[src/rtl/branch_flag_unit_if.sv]
// Bundle between the ALU/decode side, the branch/flag unit and fetch.
// master: the side that presents ALU results, branches and fetch-ready.
// slave:  the branch/flag unit itself.
interface branch_flag_unit_if #(
    parameter int CNT_W = 16
);
    // ALU result/flag side
    logic              alu_valid;
    logic              flag_we;
    logic [31:0]       alu_result;
    logic              alu_fZero;
    logic              alu_fSign;
    logic              alu_fCarry;
    // branch presentation
    logic              br_valid;
    logic [2:0]        br_type;
    logic [31:0]       br_target;
    logic [31:0]       br_reg;
    logic [31:0]       pc_plus4;
    // fetch redirect handshake
    logic              redirect_ready;
    logic              redirect_valid;
    logic [31:0]       redirect_pc;
    // link write, stall and status
    logic              link_we;
    logic [31:0]       link_data;
    logic              busy;
    logic [2:0]        flags;
    logic [CNT_W-1:0]  taken_count;

    modport master (
        output alu_valid, flag_we, alu_result, alu_fZero, alu_fSign, alu_fCarry,
        output br_valid, br_type, br_target, br_reg, pc_plus4, redirect_ready,
        input  redirect_valid, redirect_pc, link_we, link_data, busy, flags, taken_count
    );

    modport slave (
        input  alu_valid, flag_we, alu_result, alu_fZero, alu_fSign, alu_fCarry,
        input  br_valid, br_type, br_target, br_reg, pc_plus4, redirect_ready,
        output redirect_valid, redirect_pc, link_we, link_data, busy, flags, taken_count
    );
endinterface

[src/rtl/branch_flag_unit.sv]
// Branch/flag unit: latches ALU flags, resolves KGP-RISC branches against
// them and issues a registered PC redirect followed by a flush window.
// Optional macro FLAG_BYPASS_EN: a flag-setting ALU op and a branch in the
// same idle cycle resolve against the incoming ALU values instead of the
// flag register.
module branch_flag_unit #(
    parameter int FLUSH_CYCLES = 1,
    parameter int CNT_W        = 16
) (
    input  logic              clk,
    input  logic              rst,
    branch_flag_unit_if.slave bus
);
    typedef enum logic [1:0] {
        IDLE     = 2'd0,
        REDIRECT = 2'd1,
        FLUSH    = 2'd2
    } state_t;

    localparam logic [2:0]       FLUSH_LOAD = 3'(FLUSH_CYCLES);
    localparam logic [CNT_W-1:0] CNT_ONE    = CNT_W'(1);
    localparam logic [CNT_W-1:0] CNT_MAX    = '1;

    localparam logic [2:0] BR_B    = 3'b000;
    localparam logic [2:0] BR_BL   = 3'b001;
    localparam logic [2:0] BR_BCY  = 3'b010;
    localparam logic [2:0] BR_BNCY = 3'b011;
    localparam logic [2:0] BR_BZ   = 3'b100;
    localparam logic [2:0] BR_BNZ  = 3'b101;
    localparam logic [2:0] BR_BLTZ = 3'b110;

    state_t     state;
    logic [2:0] flush_cnt;
    logic       flag_upd;
    logic       cond_zero;
    logic       cond_sign;
    logic       cond_carry;
    logic       taken;

    // A flag write is only honoured while the unit is not stalling upstream.
    always_comb flag_upd = bus.alu_valid & bus.flag_we & ~bus.busy;

`ifdef FLAG_BYPASS_EN
    // Same-cycle flag-setting op: resolve against the live ALU outputs.
    always_comb begin
        cond_zero  = bus.flags[0];
        cond_sign  = bus.flags[1];
        cond_carry = bus.flags[2];
        if (flag_upd && bus.br_valid) begin
            cond_zero  = (bus.alu_result == 32'd0);
            cond_sign  = bus.alu_result[31];
            cond_carry = bus.alu_fCarry;
        end
    end
`else
    // Branches always see the flag register as it was before this edge.
    always_comb begin
        cond_zero  = bus.flags[0];
        cond_sign  = bus.flags[1];
        cond_carry = bus.flags[2];
    end

    logic unused_alu_result;
    assign unused_alu_result = ^bus.alu_result;
`endif

    // Branch condition decode.
    always_comb begin
        taken = 1'b1;
        case (bus.br_type)
            BR_B, BR_BL: taken = 1'b1;
            BR_BCY:      taken = cond_carry;
            BR_BNCY:     taken = ~cond_carry;
            BR_BZ:       taken = cond_zero;
            BR_BNZ:      taken = ~cond_zero;
            BR_BLTZ:     taken = cond_sign;
            default:     taken = 1'b1;   // br
        endcase
    end

    // Control FSM with registered outputs, flag register and taken counter.
    always_ff @(posedge clk or posedge rst) begin
        if (rst) begin
            state              <= IDLE;
            flush_cnt          <= 3'd0;
            bus.flags          <= 3'b000;
            bus.redirect_valid <= 1'b0;
            bus.redirect_pc    <= 32'd0;
            bus.link_we        <= 1'b0;
            bus.link_data      <= 32'd0;
            bus.busy           <= 1'b0;
            bus.taken_count    <= '0;
        end else begin
            bus.link_we <= 1'b0;
            if (flag_upd) begin
                bus.flags <= {bus.alu_fCarry, bus.alu_fSign, bus.alu_fZero};
            end
            case (state)
                IDLE: begin
                    if (bus.br_valid && taken) begin
                        state              <= REDIRECT;
                        bus.redirect_valid <= 1'b1;
                        bus.busy           <= 1'b1;
                        bus.redirect_pc    <= (bus.br_type == 3'b111) ? bus.br_reg : bus.br_target;
                        if (bus.br_type == BR_BL) begin
                            bus.link_we   <= 1'b1;
                            bus.link_data <= bus.pc_plus4;
                        end
                        if (bus.taken_count != CNT_MAX) begin
                            bus.taken_count <= bus.taken_count + CNT_ONE;
                        end
                    end
                end
                REDIRECT: begin
                    if (bus.redirect_ready) begin
                        state              <= FLUSH;
                        bus.redirect_valid <= 1'b0;
                        flush_cnt          <= FLUSH_LOAD;
                    end
                end
                FLUSH: begin
                    if (flush_cnt <= 3'd1) begin
                        state     <= IDLE;
                        bus.busy  <= 1'b0;
                        flush_cnt <= 3'd0;
                    end else begin
                        flush_cnt <= flush_cnt - 3'd1;
                    end
                end
                default: begin
                    state              <= IDLE;
                    bus.redirect_valid <= 1'b0;
                    bus.busy           <= 1'b0;
                    flush_cnt          <= 3'd0;
                end
            endcase
        end
    end
endmodule

[src/flat_wrapper.sv]
// flat-port wrapper written by rule: the top's interface ports become plain ports
module branch_flag_unit_flat 
#(
    parameter int FLUSH_CYCLES = 1,
    parameter int CNT_W        = 16
)
  (clk, rst, bus_alu_valid, bus_flag_we, bus_alu_result, bus_alu_fZero, bus_alu_fSign, bus_alu_fCarry, bus_br_valid, bus_br_type, bus_br_target, bus_br_reg, bus_pc_plus4, bus_redirect_ready, bus_redirect_valid, bus_redirect_pc, bus_link_we, bus_link_data, bus_busy, bus_flags, bus_taken_count);
  branch_flag_unit_if #(.CNT_W(CNT_W)) bus_i ();
  input  logic clk;
  input  logic rst;
  input wire logic [$bits(bus_i.alu_valid)-1:0] bus_alu_valid;
  input wire logic [$bits(bus_i.flag_we)-1:0] bus_flag_we;
  input wire logic [$bits(bus_i.alu_result)-1:0] bus_alu_result;
  input wire logic [$bits(bus_i.alu_fZero)-1:0] bus_alu_fZero;
  input wire logic [$bits(bus_i.alu_fSign)-1:0] bus_alu_fSign;
  input wire logic [$bits(bus_i.alu_fCarry)-1:0] bus_alu_fCarry;
  input wire logic [$bits(bus_i.br_valid)-1:0] bus_br_valid;
  input wire logic [$bits(bus_i.br_type)-1:0] bus_br_type;
  input wire logic [$bits(bus_i.br_target)-1:0] bus_br_target;
  input wire logic [$bits(bus_i.br_reg)-1:0] bus_br_reg;
  input wire logic [$bits(bus_i.pc_plus4)-1:0] bus_pc_plus4;
  input wire logic [$bits(bus_i.redirect_ready)-1:0] bus_redirect_ready;
  output wire logic [$bits(bus_i.redirect_valid)-1:0] bus_redirect_valid;
  output wire logic [$bits(bus_i.redirect_pc)-1:0] bus_redirect_pc;
  output wire logic [$bits(bus_i.link_we)-1:0] bus_link_we;
  output wire logic [$bits(bus_i.link_data)-1:0] bus_link_data;
  output wire logic [$bits(bus_i.busy)-1:0] bus_busy;
  output wire logic [$bits(bus_i.flags)-1:0] bus_flags;
  output wire logic [$bits(bus_i.taken_count)-1:0] bus_taken_count;
  assign bus_i.alu_valid = bus_alu_valid;
  assign bus_i.flag_we = bus_flag_we;
  assign bus_i.alu_result = bus_alu_result;
  assign bus_i.alu_fZero = bus_alu_fZero;
  assign bus_i.alu_fSign = bus_alu_fSign;
  assign bus_i.alu_fCarry = bus_alu_fCarry;
  assign bus_i.br_valid = bus_br_valid;
  assign bus_i.br_type = bus_br_type;
  assign bus_i.br_target = bus_br_target;
  assign bus_i.br_reg = bus_br_reg;
  assign bus_i.pc_plus4 = bus_pc_plus4;
  assign bus_i.redirect_ready = bus_redirect_ready;
  assign bus_redirect_valid = bus_i.redirect_valid;
  assign bus_redirect_pc = bus_i.redirect_pc;
  assign bus_link_we = bus_i.link_we;
  assign bus_link_data = bus_i.link_data;
  assign bus_busy = bus_i.busy;
  assign bus_flags = bus_i.flags;
  assign bus_taken_count = bus_i.taken_count;
  branch_flag_unit #(.FLUSH_CYCLES(FLUSH_CYCLES), .CNT_W(CNT_W)) u_core (.clk(clk), .rst(rst), .bus(bus_i));
endmodule
[config.mk]
export PLATFORM = ihp-sg13g2
export DESIGN_NAME = branch_flag_unit_flat
export DESIGN_NICKNAME = d
export VERILOG_FILES = /design/src/rtl/branch_flag_unit_if.sv /design/src/rtl/branch_flag_unit.sv /design/src/flat_wrapper.sv
export SDC_FILE = /design/constraint.sdc
export NUM_CORES = 1
export LEC_CHECK = 0
export BUFFER_PORTS_ARGS = -buffer_cell sg13g2_buf_4
export CAP_MARGIN = 20
export CORE_UTILIZATION = 43
export DETAILED_ROUTE_END_ITERATION = 16
export PLACE_DENSITY = 0.8
export REMOVE_ABC_BUFFERS = 1
export SLEW_MARGIN = 20
export SYNTH_ARGS = -nofsm -noshare
export SYNTH_HDL_FRONTEND = slang
export SYNTH_SLANG_ARGS = --single-unit
export TNS_END_PERCENT = 50
[constraint.sdc]
create_clock -name clk -period 2 [get_ports clk]
set_clock_uncertainty 0.05 [all_clocks]
set_input_delay 0.1 -clock clk [delete_from_list [all_inputs] [get_ports clk]]
set_output_delay 0.1 -clock clk [all_outputs]
set_load 0.01 [all_outputs]
==> impl_metrics.csv, run 1 <==
group,metric,value,unit
worst_hold_path,min_path_type,"input pin to register",
critical_path,path_buf_inv,2,
route,wl_per_cell,29.2,um
sta,drv_fanout,1,
power_and_ir_drop,seqPwrFrac,0.552,
floorplan,rows,34,
critical_path,start_kind,"register",
worst_hold_path,min_to,"u_core.bus.flags[2]",
route,vias_per_cell,5.54,
floorplan,start_util,0.439,
synthesis,yosys.cell_types.count,25,
power_and_ir_drop,power_switching,1570,uW
grt,grt.busiest_layer,"Metal2",
power_and_ir_drop,power_frac_comb,0.293,
route,vias,3932,
finish,nets,847,
grt,grt_pass1_wl,31600,um
synthesis,yosysWarningCount,1,
grt,grt.metal4_usage,0.00131,
finish,multiInputGateArea,2660,um2
critical_path,reg2reg_slack,0.38,ns
finish,final_cell_mix,"buf_4, dlygate4sd3_1, dfrbpq_1, buf_1, nand2_1",
synthesis,synth_seq_cells,91,
grt,antenna_found_initial,0,
finish,fin_util,0.736,
critical_path,critical_path_required,2.17,ns
grt,overflow,0,
critical_path,critical_path_class,"register to register",
critical_path,max_stage_delay,0.25,ns
worst_hold_path,min_path_cells,3,
grt,grtUsageTotal,0.103,
floorplan,core_area,16800,um2
synthesis,synth_mux_area_frac,0.0886,
clock_tree,clkSinkCount,91,
finish,drive_gt1_frac,0.297,
synthesis,synthesis.instances,371,
power_and_ir_drop,leakagePower,0.421,uW
critical_path,ff2ff_path_depth,7,
power_and_ir_drop,ir_drop,6.38,mV
critical_path,r2r-start,"u_core.bus.flags[0]",
placement,hpwl,14400,um
clock_tree,clkTransAtPathRegs,0.04,ns
critical_path,cp_max_fo,8,
clock_tree,htree_levels,4,
critical_path,r2r_end,"u_core.bus.link_data[23]",
synthesis,synth_comb_area_leader,"simple AND/OR/NAND/NOR gates",
grt,grt_use_metal3,0.142,
grt,use_metal2,0.287,
critical_path,cp_common_cell,"buf_1",
power_and_ir_drop,power,6830,uW
sta,worst_slew_pin_slew,0.460,ns
route,drcViolationCount,0,
finish,antenna_cells,0,
finish,seq_area,4460,um2
run_status,failed_checks,"max-fanout violations",
placement,port_buffers,193,
sta,finalHoldWorstSlack,0.0262,ns
synthesis,synth_xor_area_frac,0.0315,
power_and_ir_drop,p_clk_frac,0.156,
finish,fillers,656,
critical_path,worst-endpoint-arrival,1.79,ns
synthesis,synth_compound_area_frac,0.0958,
clock_tree,clk_latency,0.34,ns
synthesis,yosysSeqAreaShare,0.605,
floorplan,fp.dieH,166,um
finish,layout_commonest_cell,"buf_4",
sta,setup_viol,0,
floorplan,taps,0,
route,wirelength,20700,um
floorplan,num_io_pins,226,
floorplan,fp.dieW,166,um
grt,grt_max_degree,17,
power_and_ir_drop,power.density,553,nW/um2
power_and_ir_drop,switching_share,0.230,
route,ant_nets,0,
sta,finalHoldViolCount,0,
clock_tree,cts_buffers,17,
critical_path,endpoint_kind,"register",
placement,routabilityCongestion,0.588,
critical_path,slowest_stage,"and3_1",
clock_tree,cts_setup_buffers,0,
critical_path,path_cells,"xnor2_1 -> a22oi_1 -> and3_1 -> nand3_1 -> buf_1 -> buf_1 -> mux2_1",
floorplan,dieArea,27500,um2
clock_tree,root_buffer,"buf_4",
power_and_ir_drop,intPower,5260,uW
sta,drv_slew,0,
sta,post-route-min-period,1.62,ns
sta,period_share,0.812,
synthesis,syn_area_per_cell,19.9,um2
synthesis,synthSimpleGateAreaFrac,0.145,
run_status,status,"finished, violations left",
synthesis,synthesis.area,7370,um2
route,drt_iter0_drc,283,
sta,rsz0062_at_grt,"no",
finish,area_growth,67.6,%
sta,fmax,0.616,GHz
grt,grt_pass1_vias,4143,
sta,maxSlewHeadroom,0.817,
run,max-cap-violations,0,
clock_tree,cts_buffer_depth,2,
critical_path,cp_top_family,"buffers and inverters",
route,first_pass_iters,4,
worst_hold_path,hold_start,"bus_flag_we",
sta,fin_setup_tns,0,ns
clock_tree,cts_tree,"done",
==> cell usage after synthesis <==
master    number  area [um2]
buf_2          2        18.1
or3_1          1        12.7
and3_1         2        25.4
nand2_1       39         283
nor2b_1        7        63.5
nor2_1         7        50.8
a22oi_1        2        21.7
nand2b_1       4        36.3
and4_1         1        14.5
a21oi_1       36         327
or2_1          2        18.1
o21ai_1       38         345
nor3_1         2        18.1
mux2_1        36         653
buf_1         17         123
dfrbpq_1      91        4460
nand3_1       12         109
buf_4          1        14.5
inv_1          5        27.2
buf_8          3        70.8
xnor2_1       16         232
a21o_1         1        12.7
and2_1        37         336
nand3b_1       1        12.7
nand4_1        8        87.1
==> registers in the layout, indices dropped and copies added, names as in the netlist <==
name / cells
u_core.bus.busy: 1
u_core.bus.flags: 3
u_core.bus.link_data: 32
u_core.bus.link_we: 1
u_core.bus.redirect_pc: 32
u_core.bus.redirect_valid: 1
u_core.bus.taken_count: 16
u_core.flush_cnt: 3
u_core.state: 2
==> routing by layer <==
metal	vias up	part of all wire	wire, um
Metal1	2025	-	-
Metal2	1842	0.58	12100
Metal3	65	0.40	8230
Metal4	0	0.020	412
Metal5	-	0	0
==> worst max-delay path by stage <==
stage,startpoint,endpoint,slack (ns),cells past startpoint
floorplan,u_core.bus.flags[0],u_core.bus.taken_count[14],-0.43,5
finish,u_core.bus.flags[0],u_core.bus.link_data[23],0.38,7
global route,u_core.bus.flags[0],u_core.bus.redirect_pc[10],0.22,6
CTS,u_core.bus.flags[2],u_core.bus.link_data[23],0.37,7
global placement,u_core.bus.flags[0],u_core.bus.link_data[9],0.43,7
detailed placement,u_core.bus.flags[0],u_core.bus.link_data[23],0.38,7
==> tightest hold or removal path, delay by kind of cell <==
family / cells / cell delay (ns)
mux: 1 / 0.11
simple gates: 1 / 0.08
buf+inv: 1 / 0.06
==> area by class of cell <==
| class | instances | share of cell area |
|---|---|---|
| Sequential cell | 91 | 0.361 |
| Timing Repair Buffer | 340 | 0.388 |
| Clock inverter | 5 | 0.00220 |
| Inverter | 5 | 0.00220 |
| Clock buffer | 17 | 0.0317 |
| Multi-Input combinational cell | 252 | 0.215 |
==> repair_timing <==
| action | 4_1_cts | 5_1_grt |
|---|---|---|
| resized for setup | 0 | 0 |
| hold endpoints to repair | 71 | 0 |
| hold buffers | 101 | 0 |
==> power groups by stage <==
stage	Sequential, uW	Combinational (uW)	Clock (uW)
floorplan	3850	548	0
global placement	3750	1800	0
detailed placement	3780	1830	0
CTS	3760	1980	1090
global route	3830	2150	1140
finish	3770	2000	1060
==> stage by stage <==
stage / setup slack (ns) / area, um2 / cells
floorplan: -0.428 / 7140 / 348
global placement: 0.434 / 10300 / 587
detailed placement: 0.385 / 10300 / 587
CTS: 0.371 / 12300 / 710
global route: 0.222 / 12300 / 710
finish: 0.375 / 12300 / 710
==> kinds of logic after synthesis <==
logic type,count (synthesis)
simple gates,123
xor+xnor,16
flops,91
buf+inv,28
compound gates,77
mux,36
Note: power is estimated with default switching activity, not from simulation.
==> run 2, diff against run 1 <==
--- a/config.mk
+++ b/config.mk
@@ -5,11 +5,12 @@
 export SDC_FILE = /design/constraint.sdc
 export NUM_CORES = 1
 export LEC_CHECK = 0
+export ABC_AREA = 1
 export BUFFER_PORTS_ARGS = -buffer_cell sg13g2_buf_4
 export CAP_MARGIN = 20
-export CORE_UTILIZATION = 43
+export CORE_UTILIZATION = 48
 export DETAILED_ROUTE_END_ITERATION = 16
-export PLACE_DENSITY = 0.8
+export PLACE_DENSITY = 0.84
 export REMOVE_ABC_BUFFERS = 1
 export SLEW_MARGIN = 20
 export SYNTH_ARGS = -nofsm -noshare
==> constraint.sdc (replaced) <==
create_clock -name clk -period 1.5 [get_ports clk]
set_clock_uncertainty 0.05 [all_clocks]
set_input_delay 0.075 -clock clk [delete_from_list [all_inputs] [get_ports clk]]
set_output_delay 0.075 -clock clk [all_outputs]
set_load 0.01 [all_outputs]
==> run 2 against run 1 <==
Net effect:
- the flow finishes with violations (max-fanout violations, negative setup slack)
- clock power grew 39%
- maximum frequency grew 4.6%
- first-iteration DRC count rose by 69%
- routed wire length grew 25%
==> impl_metrics.csv, run 2 <==
group,metric,value,unit
synthesis,synthesis.area,7570,um2
worst_hold_path,min_path_type,"input pin to register",
critical_path,critical_path_class,"register to register",
sta,rsz0062_at_grt,"yes",
synthesis,yosysMostFrequentCell,"dfrbpq_1",
sta,fmax,0.644,GHz
synthesis,synth_area_leader_cell,"dfrbpq_1",
placement,routabilityCongestion,0.586,
run_status,status,"finished, violations left",
synthesis,synth_xor_area_frac,0.0153,
synthesis,synthesis.instances,412,
floorplan,core_area,15200,um2
synthesis,yosysWarningCount,1,
synthesis,synth_mux_area_frac,0.0815,
placement,port_buffers,193,
critical_path,endpoint_kind,"register",
clock_tree,clkSinkCount,91,
finish,fillers,454,
sta,worst_slew_pin_slew,0.301,ns
clock_tree,clkTransAtPathRegs,0.04,ns
route,drt_iter0_drc,479,
floorplan,start_util,0.500,
route,ant_nets,0,
route,vias_per_cell,6.04,
clock_tree,htree_levels,4,
finish,reg_top3,"u_core.bus.link_data x32, u_core.bus.redirect_pc x32, u_core.bus.taken_count x16",
sta,drv_slew,0,
critical_path,cp_max_fo,8,
placement,hpwl,16200,um
route,vias,4766,
run_status,failed_checks,"max-fanout violations, negative setup slack",
critical_path,start_kind,"register",
sta,setup_viol,14,
power_and_ir_drop,leakagePower,0.295,uW
clock_tree,cts_tree,"done",
critical_path,critical_path_required,1.67,ns
clock_tree,cts_buffers,17,
route,wl_metal4,2460,um
clock_tree,cts_buffer_depth,2,
finish,area_growth,71.9,%
floorplan,fp.dieW,161,um
synthesis,synthSimpleGateAreaFrac,0.169,
grt,grt_max_degree,17,
placement,postPlaceCellArea,10800,um2
synthesis,synthFlopType,"dfrbpq_1",
critical_path,worst-endpoint-arrival,1.72,ns
clock_tree,root_buffer,"buf_4",
floorplan,dieArea,25800,um2
finish,layout_commonest_cell,"buf_4",
floorplan,taps,0,
sta,post-route-min-period,1.55,ns
synthesis,ys_top_cells_by_area,"dfrbpq_1, mux2_1, o21ai_1",
route,drt-metal2-wl,15100,um
sta,period_share,1.04,
synthesis,synth_comb_area_leader,"simple AND/OR/NAND/NOR gates",
route,wirelength,26000,um
clock_tree,clk_latency,0.33,ns
synthesis,yosys.cell_types.count,23,
grt,grt_pass1_wl,38300,um
route,wl_per_cell,32.9,um
sta,finalWorstSetupSlack,-0.0531,ns
finish,nets,926,
grt,overflow,0,
synthesis,syn_area_per_cell,18.4,um2
power_and_ir_drop,power.density,711,nW/um2
route,metal3WireLength,8370,um
grt,grt_pass1_vias,4781,
power_and_ir_drop,power,9250,uW
grt,antenna_found_initial,0,
finish,drive_gt1_frac,0.312,
run,max-cap-violations,0,
route,first_pass_iters,5,
synthesis,synth_top_area_frac,0.589,
finish,antenna_cells,0,
synthesis,yosysSeqAreaShare,0.589,
power_and_ir_drop,ir_drop,10.4,mV
sta,drv_fanout,1,
floorplan,num_io_pins,226,
floorplan,rows,32,
finish,final_cell_mix,"buf_4, dlygate4sd3_1, dfrbpq_1, buf_1, nor2_1",
synthesis,synth_seq_cells,91,
grt,grtUsageTotal,0.136,
finish,design_area,13000,um2
finish,multiInputGateArea,2810,um2
route,drcViolationCount,0,
sta,maxSlewHeadroom,0.880,
floorplan,fp.dieH,161,um
synthesis,synth_compound_area_frac,0.103,
sta,finalHoldViolCount,0,
finish,seq_area,4460,um2
synthesis,synth_common_cells,"dfrbpq_1, nor2_1, o21ai_1",
## run 2: repair_timing
action                                 4_1_cts  5_1_grt
hold buffers                               101        0
pin swaps                                    2       16
setup endpoints to repair                   15       79
gates resized for setup                      4       20
endpoints found under the hold margin       70        0
setup buffers                                9        4
## run 2: layout make-up
class	instances	share of cell area
Timing Repair Buffer	377	0.401
Sequential cell	91	0.343
Multi-Input combinational cell	278	0.216
Clock buffer	17	0.0301
Inverter	21	0.00892
Clock inverter	5	0.00209
## run 2: per-stage QoR
step | hold WS [ns] | TNS (ns) | utilization | instances | setup WS [ns]
CTS | 0.0429 | -0.0298 | 0.853 | 788 | -0.00817
global placement | 0.208 | 0 | 0.711 | 656 | 0.0585
detailed placement | 0.221 | -0.510 | 0.711 | 656 | -0.0518
finish | 0.0707 | -0.618 | 0.859 | 789 | -0.0531
floorplan | 0.139 | -182.08 | - | 390 | -2.57
global route | 0.0644 | -2.67 | 0.859 | 789 | -0.174
## run 2: cell families (layout without fill, tap and decap cells)
| group | after synthesis | count (layout) |
|---|---|---|
| simple gates | 152 | 152 |
| flops | 91 | 91 |
| compound gates | 84 | 84 |
| buf+inv | 43 | 420 |
| mux | 34 | 34 |
| xor+xnor | 8 | 8 |
## run 2: critical path: stages (launching register included)
cell	delay (ns)
dfrbpq_2	0.19
nand2_2	0.06
nor3_2	0.11
nand4_1	0.15
nor3_2	0.11
nand4_1	0.15
buf_1	0.12
nor3_2	0.11
nand3_1	0.11
buf_4	0.11
buf_8	0.09
nand3_1	0.04
nand2_1	0.05
## run 2: where the power goes
group / internal [uW] / switching (uW)
Combinational: 1640 / 1210
Sequential: 4510 / 431
Clock: 815 / 652
## run 2: path summary, 6_finish.rpt
check / startpoint / endpoint / slack, ns / depth (start not counted)
setup / recovery: u_core.bus.taken_count[1] / u_core.bus.taken_count[5] / -0.05 / 12
hold / removal: bus_alu_valid / u_core.bus.flags[1] / 0.07 / 3
setup reg to reg: u_core.bus.taken_count[1] / u_core.bus.taken_count[5] / -0.05 / 12
hold reg to reg: u_core.flush_cnt[2] / u_core.flush_cnt[2] / 0.24 / 1
max in group asynchronous: rst / u_core.bus.taken_count[3] / 0.89 / 4
min in group asynchronous: rst / u_core.bus.link_data[5] / 0.17 / 3
## run 2: routing by layer
metal,GRT usage,vias up,part of all wire
Metal1,-,2222,-
Metal5,0,-,0
Metal4,0.0223,0,0.095
Metal3,0.153,275,0.32
Metal2,0.400,2269,0.58
==> run 3, diff against run 2 <==
--- a/config.mk
+++ b/config.mk
@@ -12,6 +12,7 @@
 export DETAILED_ROUTE_END_ITERATION = 16
 export PLACE_DENSITY = 0.84
 export REMOVE_ABC_BUFFERS = 1
+export SKIP_CTS_REPAIR_TIMING = 1
 export SLEW_MARGIN = 20
 export SYNTH_ARGS = -nofsm -noshare
 export SYNTH_HDL_FRONTEND = slang
==> run 3 against run 2 <==
Net effect:
- the run still ends with max-fanout violations, negative setup slack unresolved
- via count grew 0.36%
- critical path type unchanged
- maximum frequency down 1.8%
- critical endpoint is now u_core.bus.redirect_pc[31]
- die area did not move
- setup slack worse by 0.028 ns
- register-to-register slack got worse by 0.03 ns
==> impl_metrics.csv, run 3 (synthesized netlist as in run 2, its figures left out) <==
group,metric,value,unit
run_status,status,"finished, violations left",
run_status,failed_checks,"max-fanout violations, negative setup slack",
route,first_pass_iters,5,
power_and_ir_drop,ir_drop,10.2,mV
sta,drv_slew,0,
sta,finalWorstSetupSlack,-0.0812,ns
floorplan,core_area,15200,um2
clock_tree,cts_tree,"done",
clock_tree,root_buffer,"buf_4",
floorplan,start_util,0.500,
run,max-cap-violations,0,
power_and_ir_drop,switching_share,0.248,
route,wirelength,25400,um
finish,antenna_cells,0,
route,drcViolationCount,0,
power_and_ir_drop,leakagePower,0.298,uW
power_and_ir_drop,seqPwrFrac,0.533,
finish,multiInputGateArea,2800,um2
floorplan,taps,0,
sta,maxSlewHeadroom,0.878,
grt,overflow,0,
floorplan,rows,32,
finish,fillers,445,
clock_tree,clkTransAtPathRegs,0.04,ns
finish,layout_commonest_cell,"buf_4",
power_and_ir_drop,power,9250,uW
placement,port_buffers,193,
power_and_ir_drop,p_clk_frac,0.159,
route,wl_metal4,1830,um
power_and_ir_drop,power.density,715,nW/um2
route,drt-metal2-wl,15300,um
grt,grt_max_degree,17,
sta,fmax,0.632,GHz
grt,grt_pass1_wl,29200,um
sta,setup_viol,16,
clock_tree,clkSinkCount,91,
floorplan,dieArea,25800,um2
sta,post-route-min-period,1.58,ns
worst_hold_path,hold_start,"bus_alu_valid",
clock_tree,htree_levels,4,
sta,drv_fanout,1,
grt,grt_pass1_vias,4005,
power_and_ir_drop,power_switching,2290,uW
critical_path,endpoint_kind,"register",
clock_tree,cts_buffer_depth,2,
route,vias_per_cell,6.09,
critical_path,cp_max_fo,8,
sta,worst_slew_pin_slew,0.306,ns
placement,routabilityCongestion,0.586,
sta,period_share,1.05,
route,wl_per_cell,32.3,um
route,ant_nets,0,
finish,nets,923,
critical_path,critical_path_required,1.64,ns
floorplan,fp.dieW,161,um
critical_path,start_kind,"register",
critical_path,worst-endpoint-arrival,1.72,ns
placement,hpwl,16200,um
route,metal3WireLength,8270,um
finish,drive_gt1_frac,0.308,
floorplan,fp.dieH,161,um
critical_path,r2r-start,"u_core.bus.flags[0]",
critical_path,critical_path_class,"register to register",
worst_hold_path,min_path_type,"input pin to register",
route,drt_iter0_drc,505,
finish,area_growth,71.0,%
grt,grtUsageTotal,0.101,
finish,seq_area,4460,um2
route,vias,4783,
clock_tree,cts_buffers,17,
critical_path,crit_start,"u_core.bus.flags[0]",
grt,antenna_found_initial,0,
finish,reg_top3,"u_core.bus.link_data x32, u_core.bus.redirect_pc x32, u_core.bus.taken_count x16",
power_and_ir_drop,power_frac_comb,0.308,
finish,final_cell_mix,"buf_4, dlygate4sd3_1, dfrbpq_1, buf_1, nor2_1",
sta,finalHoldViolCount,0,
power_and_ir_drop,intPower,6960,uW
clock_tree,clk_latency,0.33,ns
sta,finalHoldWorstSlack,0.0779,ns
floorplan,num_io_pins,226,
sta,rsz0062_at_grt,"yes",
-- run 3: final timing paths --
kind,cells past startpoint,slack (ns),endpoint
max in group asynchronous,4,0.90,u_core.bus.taken_count[0]
min in group asynchronous,3,0.17,u_core.bus.link_data[5]
worst min register to register,1,0.24,u_core.flush_cnt[2]
worst min-delay path,3,0.08,u_core.bus.flags[1]
worst max register to register,11,-0.08,u_core.bus.redirect_pc[31]
worst max-delay path,11,-0.08,u_core.bus.redirect_pc[31]
-- run 3: final cells by class --
cell class / count / area share
Sequential cell: 91 / 0.345
Clock buffer: 17 / 0.0303
Inverter: 21 / 0.00911
Multi-Input combinational cell: 278 / 0.216
Clock inverter: 5 / 0.00210
Timing Repair Buffer: 374 / 0.398
-- run 3: through the flow --
step,util,worst slack [ns],instance area [um2],instances,setup TNS (ns)
2_1_floorplan,-,-2.57,7360,390,-182.08
3_3_place_gp,0.711,0.0585,10800,656,0
3_5_place_dp,0.711,-0.0518,10800,656,-0.510
4_1_cts,0.739,-0.106,11200,678,-1.27
5_1_grt,0.854,-0.182,12900,786,-4.20
6_report,0.854,-0.0812,12900,786,-0.527
-- run 3: worst max-delay path: stages, from the launching register on --
cell and delay, ns:
dfrbpq_1 0.19, inv_1 0.07, o21ai_1 0.10, a221oi_1 0.09, o21ai_1 0.07, nand2_1 0.12, nor2_2 0.10, buf_4 0.14
buf_4 0.12, buf_1 0.18, nor2_1 0.09, a21oi_1 0.12
-- run 3: power groups by stage --
stage	Combinational [uW]	Sequential (uW)	Clock [uW]
2_1_floorplan	718	5010	0
6_report	2850	4930	1470
4_1_cts	2500	4870	1440
3_3_place_gp	2410	4860	0
5_1_grt	3050	5000	1570
3_5_place_dp	2490	4900	0
-- run 3: layer usage --
metal   share of wire  track usage
Metal5              0            0
Metal4          0.072      0.00140
Metal3           0.33        0.131
Metal2           0.60        0.292
